==> config.mk <==
export PLATFORM = ihp-sg13g2
export DESIGN_NAME = farm_sensor_conditioner
export DESIGN_NICKNAME = d
export VERILOG_FILES = /design/src/rtl/tlc_pkg.sv /design/src/rtl/tlc_sync2.sv /design/src/rtl/farm_sensor_conditioner.sv
export SDC_FILE = /design/constraint.sdc
export NUM_CORES = 1
export LEC_CHECK = 0
export BUFFER_PORTS_ARGS = -buffer_cell sg13g2_buf_2
export CAP_MARGIN = 40
export CORE_AREA = 18 18 81 84
export DETAILED_ROUTE_END_ITERATION = 10
export DIE_AREA = 0 0 99 102
export GPL_TIMING_DRIVEN = 0
export PLACE_DENSITY = 0.73
export SETUP_SLACK_MARGIN = 0.05
export SLEW_MARGIN = 10
export SYNTH_ARGS = -nofsm -noshare
export SYNTH_HDL_FRONTEND = slang
export SYNTH_SLANG_ARGS = --single-unit
==> constraint.sdc <==
create_clock -name clk -period 1.5 [get_ports clk]
set_input_delay 0.3 -clock clk [delete_from_list [all_inputs] [get_ports clk]]
set_output_delay 0.3 -clock clk [all_outputs]
set_load 0.005 [all_outputs]
==> src/rtl/tlc_pkg.sv <==
// Shared definitions for the traffic-light controller slice.
// Holds the light encodings, the farm-sensor FSM state codes and the default parameter values.
package tlc_pkg;

   typedef enum logic [1:0] {
      Red    = 2'd0,
      Yellow = 2'd1,
      Green  = 2'd2
   } light_t;

   localparam logic [1:0] StIdle    = 2'd0;
   localparam logic [1:0] StRiseChk = 2'd1;
   localparam logic [1:0] StPresent = 2'd2;
   localparam logic [1:0] StFallChk = 2'd3;

   localparam int unsigned DEF_DEBOUNCE_CYCLES = 8;
   localparam int unsigned DEF_SERVICE_CYCLES  = 16;
   localparam int unsigned DEF_CNT_W           = 4;

   // A vehicle counts as present until a departure has been fully debounced.
   function automatic logic vehicle_present(input logic [1:0] st);
      return (st == StPresent) || (st == StFallChk);
   endfunction

endpackage

==> src/rtl/tlc_sync2.sv <==
// Generic two-flop synchronizer with a configurable reset value.
// Use it for any asynchronous level input entering the clk domain.
module tlc_sync2 #(
   parameter int unsigned     Width    = 1,
   parameter logic [Width-1:0] ResetVal = '0
) (
   input  logic             clk,
   input  logic             rst,
   input  logic [Width-1:0] d,
   output logic [Width-1:0] q
);

   logic [Width-1:0] s1_q;
   logic [Width-1:0] s2_q;

   always_ff @(posedge clk) begin
      if (rst) begin
         s1_q <= ResetVal;
         s2_q <= ResetVal;
      end else begin
         s1_q <= d;
         s2_q <= s1_q;
      end
   end

   assign q = s2_q;

endmodule

==> src/rtl/farm_sensor_conditioner.sv <==
// Farm-road detector front end: synchronize, debounce, and keep a saturating queue count
// that drains at a fixed rate while the farm road has green.
module farm_sensor_conditioner
   import tlc_pkg::*;
#(
   parameter int unsigned DEBOUNCE_CYCLES = DEF_DEBOUNCE_CYCLES,
   parameter int unsigned SERVICE_CYCLES  = DEF_SERVICE_CYCLES,
   parameter int unsigned CNT_W           = DEF_CNT_W
) (
   input  logic             clk,
   input  logic             rst,
   input  logic             sensor_raw,
   input  logic             farm_green,
   output logic             sensor,
   output logic             arrival_pulse,
   output logic [CNT_W-1:0] veh_count,
   output logic             overflow
);

   localparam int unsigned DcntW = $clog2(DEBOUNCE_CYCLES);
   localparam int unsigned TmrW  = (SERVICE_CYCLES > 1) ? $clog2(SERVICE_CYCLES) : 1;

   localparam logic [DcntW-1:0] DcntLast = DcntW'(DEBOUNCE_CYCLES - 1);
   localparam logic [TmrW-1:0]  TmrLast  = TmrW'(SERVICE_CYCLES - 1);
   localparam logic [CNT_W-1:0] CntMax   = '1;

   logic             s2;
   logic [1:0]       state_q, state_d;
   logic [DcntW-1:0] dcnt_q, dcnt_d;
   logic [TmrW-1:0]  tmr_q, tmr_d;
   logic [CNT_W-1:0] cnt_q, cnt_d;
   logic             ovf_q, ovf_d;
   logic             sensor_q, sensor_d;
   logic             pulse_q;
   logic             arrival;
   logic             svc_active;
   logic             dec;

   tlc_sync2 #(
      .Width    (1),
      .ResetVal (1'b0)
   ) u_sync (
      .clk (clk),
      .rst (rst),
      .d   (sensor_raw),
      .q   (s2)
   );

   always_comb begin
      state_d = state_q;
      dcnt_d  = dcnt_q;
      arrival = 1'b0;
      unique case (state_q)
         StIdle: begin
            if (s2) begin
               state_d = StRiseChk;
               dcnt_d  = DcntW'(1);
            end
         end
         StRiseChk: begin
            if (!s2) begin
               state_d = StIdle;
               dcnt_d  = '0;
            end else if (dcnt_q == DcntLast) begin
               state_d = StPresent;
               dcnt_d  = '0;
               arrival = 1'b1;
            end else begin
               dcnt_d = dcnt_q + DcntW'(1);
            end
         end
         StPresent: begin
            if (!s2) begin
               state_d = StFallChk;
               dcnt_d  = DcntW'(1);
            end
         end
         StFallChk: begin
            if (s2) begin
               state_d = StPresent;
               dcnt_d  = '0;
            end else if (dcnt_q == DcntLast) begin
               state_d = StIdle;
               dcnt_d  = '0;
            end else begin
               dcnt_d = dcnt_q + DcntW'(1);
            end
         end
      endcase
   end

   // Partial service intervals are discarded whenever green drops or the queue empties.
   assign svc_active = farm_green && (cnt_q != '0);
   assign dec        = svc_active && (tmr_q == TmrLast);

   always_comb begin
      tmr_d = '0;
      if (svc_active && (tmr_q != TmrLast)) begin
         tmr_d = tmr_q + TmrW'(1);
      end
   end

   always_comb begin
      cnt_d = cnt_q;
      ovf_d = ovf_q;
      if (arrival && !dec) begin
         if (cnt_q == CntMax) begin
            ovf_d = 1'b1;
         end else begin
            cnt_d = cnt_q + CNT_W'(1);
         end
      end else if (dec && !arrival) begin
         cnt_d = cnt_q - CNT_W'(1);
      end
   end

   assign sensor_d = vehicle_present(state_d) || (cnt_d != '0);

   always_ff @(posedge clk) begin
      if (rst) begin
         state_q  <= StIdle;
         dcnt_q   <= '0;
         tmr_q    <= '0;
         cnt_q    <= '0;
         ovf_q    <= 1'b0;
         sensor_q <= 1'b0;
         pulse_q  <= 1'b0;
      end else begin
         state_q  <= state_d;
         dcnt_q   <= dcnt_d;
         tmr_q    <= tmr_d;
         cnt_q    <= cnt_d;
         ovf_q    <= ovf_d;
         sensor_q <= sensor_d;
         pulse_q  <= arrival;
      end
   end

   assign sensor        = sensor_q;
   assign arrival_pulse = pulse_q;
   assign veh_count     = cnt_q;
   assign overflow      = ovf_q;

endmodule
==> out/qor.txt <==
STATUS
-------------------------------------------------------------------------------------------------
Result of the run                                                                    finished clean

SYNTH
-------------------------------------------------------------------------------------------------
Synth warnings                                                                                  1
Flip-flop and latch count after synthesis                                                      18
Cell type with the largest total area after synthesis                                sg13g2_dfrbpq_1
Post-synthesis average cell area                                                        17.7 um^2
Primary flip-flop cell chosen by synthesis mapping                                   sg13g2_dfrbpq_1
Biggest area contributors in the synthesized netlist                                 sg13g2_dfrbpq_1 54%, sg13g2_nor2_1 4.0%, sg13g2_nor2b_1 3.9%
Cell area after synthesis                                                            0.00165 mm^2
Area share of the leading cell type in the synthesized netlist                              53.6%
Number of distinct library cell variants in the gate-level netlist after synthesis             29
Synthesized instance count                                                                     93
Sequential fraction of the synthesis area                                                   53.6%

CLOCK TREE
-------------------------------------------------------------------------------------------------
Clk pin slew, worst setup/hold paths                                                      0.06 ns
Clock latency on the worst-skew pair                                                      0.19 ns
Post-CTS Setup Inserts                                                                          0
Clock tree from TritonCTS                                                                    done
Clk root buf                                                                         sg13g2_buf_2
Hold bufs inserted after CTS                                                                    0
Total number of H-tree levels                                                                   2
Maximum count of clock buffers along a single path                                              2
Number of clock buffers inserted by TritonCTS                                                   5
Number of sinks handled by clock tree synthesis                                                18

DRT
-------------------------------------------------------------------------------------------------
Routed Metal3 length                                                                       905 um
Routed len/inst                                                                           17.5 um
Drt first pass iters                                                                            4
Number of nets with antenna violations after detailed routing                                   0
Total length of routed wires                                                              2270 um
Number of design-rule violations left by the first detailed-router iteration                   20
Vias                                                                                          702
DRT Metal2 WL                                                                             1330 um
Number of DRC violations after detailed routing                                                 0
WL Metal4                                                                                   35 um
Routed via count divided by cell count                                                       5.40

GRT
-------------------------------------------------------------------------------------------------
All-layer global routing usage                                                              3.46%
Global-route wire length before repair                                                    3780 um
Global route overflow                                                                           0
Initial antenna violation count                                                                 0
Via count of the first global-routing pass                                                    685
Largest net degree at the start of global routing                                               9

WORST HOLD PATH
-------------------------------------------------------------------------------------------------
Worst min-delay path class                                                           input pin to flip-flop

PWR
-------------------------------------------------------------------------------------------------
Worst supply voltage drop on vdd                                                          3.61 mV
Leakage power total                                                                      0.134 uW
Internal Pwr Total                                                                         726 uW
Reported net switching power                                                               119 uW
Clock group share of total power                                                            20.7%
Part of the power in registers                                                              77.2%
Power density of the placed cells                                                     429 mW/mm^2
Switching share of total power                                                              14.1%
Share of total power in combinational logic                                                  2.1%

FINAL LAYOUT
-------------------------------------------------------------------------------------------------
ANT cells                                                                                       0
Filler Cell Count                                                                             243
Area growth from synthesis to final layout                                                  19.7%
Final Net Count                                                                               134
Share of final-layout standard cells stronger than drive strength 1                         19.2%

TIMING
-------------------------------------------------------------------------------------------------
Final total negative setup slack                                                             0 ns
Final hold violation count                                                                      0
Final critical path time including I/O delays and setup                                   1.30 ns
Final period util                                                                           86.4%
Max-slew violations                                                                             0
Max-slew headroom at the worst pin                                                          93.5%
Final setup violating endpoints                                                                 0
FMAX                                                                                      771 MHz
Setup repair after global routing missed its margin                                            no
Final worst setup slack                                                                  0.204 ns
Largest clock skew in the final design                                                 0.00481 ns
Max-fanout violation count                                                                      0
Transition at the pin with the smallest max-transition slack                             0.163 ns

WORST SETUP PATH
-------------------------------------------------------------------------------------------------
Arrival time at the worst endpoint                                                        1.35 ns
Maximum fanout along the worst path                                                             8
Setup crit start kind                                                                   flip-flop
Startpoint-to-endpoint class of the critical path                                    flip-flop to flip-flop
Critical Path End Type                                                                  flip-flop
Required @ worst endpoint                                                                 1.55 ns

DIE
-------------------------------------------------------------------------------------------------
Count of standard-cell rows                                                                    17
Die width                                                                                   99 um
Initial cell density of the core                                                            41.0%
Vert. Die Dim                                                                              102 um
Well Taps                                                                                       0
Core box area                                                                        0.00401 mm^2
# IOs                                                                                          11
Die footprint                                                                         0.0101 mm^2

FLOW RUN
-------------------------------------------------------------------------------------------------
Max-capacitance violation count                                                                 0

PLACE
-------------------------------------------------------------------------------------------------
Port Buffers                                                                                   10
Half-perimeter wire length of the detailed placement result                               1720 um
Final estimated routing congestion in global placement                                      0.439
Post-place setup slack                                                                 0.00541 ns

-- stage by stage --
| stage | hold slack, ns | cells | total power (uW) | cell area [um^2] | util (%) |
|---|---|---|---|---|---|
| final | 0.260 | 130 | 845 | 1970 | 49.1 |
| after CTS | 0.251 | 130 | 851 | 1940 | 48.4 |
| after global routing | 0.232 | 130 | 875 | 1970 | 49.1 |
| after detailed placement | 0.257 | 123 | 680 | 1880 | 46.9 |
| after global placement | 0.251 | 120 | 679 | 1860 | 46.4 |
| after floorplan | 0.246 | 110 | 673 | 1770 | - |
-- logic make-up (layout without fill, tap and decap cells) --
logic type / after synthesis / count (layout) / share of synthesized area (%)
buf+inv: 10 / 30 / 5.62
mux: 1 / 1 / 1.10
other cells: 1 / 18 / 0.441
compound gates: 12 / 12 / 7.50
xor+xnor: 6 / 6 / 5.29
simple gates: 45 / 45 / 26.5
flops: 18 / 18 / 53.6
-- power groups by stage --
stage          combinational [uW]  clock [uW]  sequential [uW]
6_report                     17.9         175              652
5_1_grt                      20.6         204              650
4_1_cts                      17.2         183              651
3_5_place_dp                 17.2           0              663
3_3_place_gp                 16.0           0              663
2_1_floorplan                11.1           0              662
-- placed cells by master (no fill, tap or decap), types with 3 or more instances in the layout --
cell type / count
sg13g2_dfrbpq_1: 17
sg13g2_a21oi_1: 5
sg13g2_tiehi: 18
sg13g2_buf_2: 15
sg13g2_nor2b_1: 7
sg13g2_nand2_1: 5
sg13g2_nor3_1: 3
sg13g2_inv_1: 8
sg13g2_xor2_1: 3
sg13g2_o21ai_1: 3
sg13g2_nand3_1: 5
sg13g2_nor2_1: 9
sg13g2_buf_4: 3
sg13g2_xnor2_1: 3
-- final cells by class --
cell class	instances	area [um^2]	area share, %
clock inverter	2	10.9	0.552
timing repair buffer	13	136	6.91
tie	18	131	6.63
clock buffer	5	45.4	2.30
multi-input combinational	64	671	34.1
sequential	18	884	44.8
inverter	6	32.7	1.66
buffer	4	59.9	3.04
-- path summary, 6_finish.rpt --
path | slack (ns) | endpoint | cells past startpoint | startpoint
worst max register to register | 0.20 | veh_count[2] | 9 | veh_count[0]
worst min-delay path | 0.26 | u_sync.s1_q | 2 | sensor_raw
worst min register to register | 0.27 | u_sync.q | 1 | u_sync.s1_q
worst max-delay path | 0.20 | veh_count[2] | 9 | veh_count[0]
-- synthesized netlist by cell type, types with 3 or more instances --
cell             number
sg13g2_dfrbpq_1      18
sg13g2_nor2_1         9
sg13g2_nor2b_1        7
sg13g2_inv_1          6
sg13g2_a21oi_1        5
sg13g2_nand2_1        5
sg13g2_nand3_1        5
sg13g2_nor3_1         4
sg13g2_o21ai_1        3
sg13g2_xnor2_1        3
sg13g2_xor2_1         3
-- metal layers --
| metal | up-vias | global-route usage, % | part of all wire, % |
|---|---|---|---|
| Metal1 | 386 | - | - |
| Metal4 | 0 | 0.0940 | 1.5 |
| Metal2 | 308 | 9.31 | 59 |
| Metal3 | 8 | 4.91 | 40 |
| Metal5 | - | 0 | 0 |
-- critical path, cell delays in order, from the launching register on --
cell	delay, ns
sg13g2_dfrbpq_2	0.20
sg13g2_buf_8	0.07
sg13g2_buf_4	0.09
sg13g2_nor4_2	0.15
sg13g2_or4_1	0.12
sg13g2_buf_4	0.09
sg13g2_buf_8	0.08
sg13g2_and4_2	0.19
sg13g2_nor2_1	0.04
sg13g2_a221oi_1	0.14
-- state kept, by name, summed over array words and instances (netlist names) --
name,count
arrival_pulse,1
overflow,1
u_sync.q,1
dcnt_q,3
tmr_q,4
u_sync.s1_q,1
veh_count,4
sensor,1
state_q,2
-- repair_timing --
item	in CTS	in global routing
resized for setup	2	5
endpoints found under the setup margin	2	2
pin swaps	0	4
Note: power is estimated with default switching activity, not from simulation.
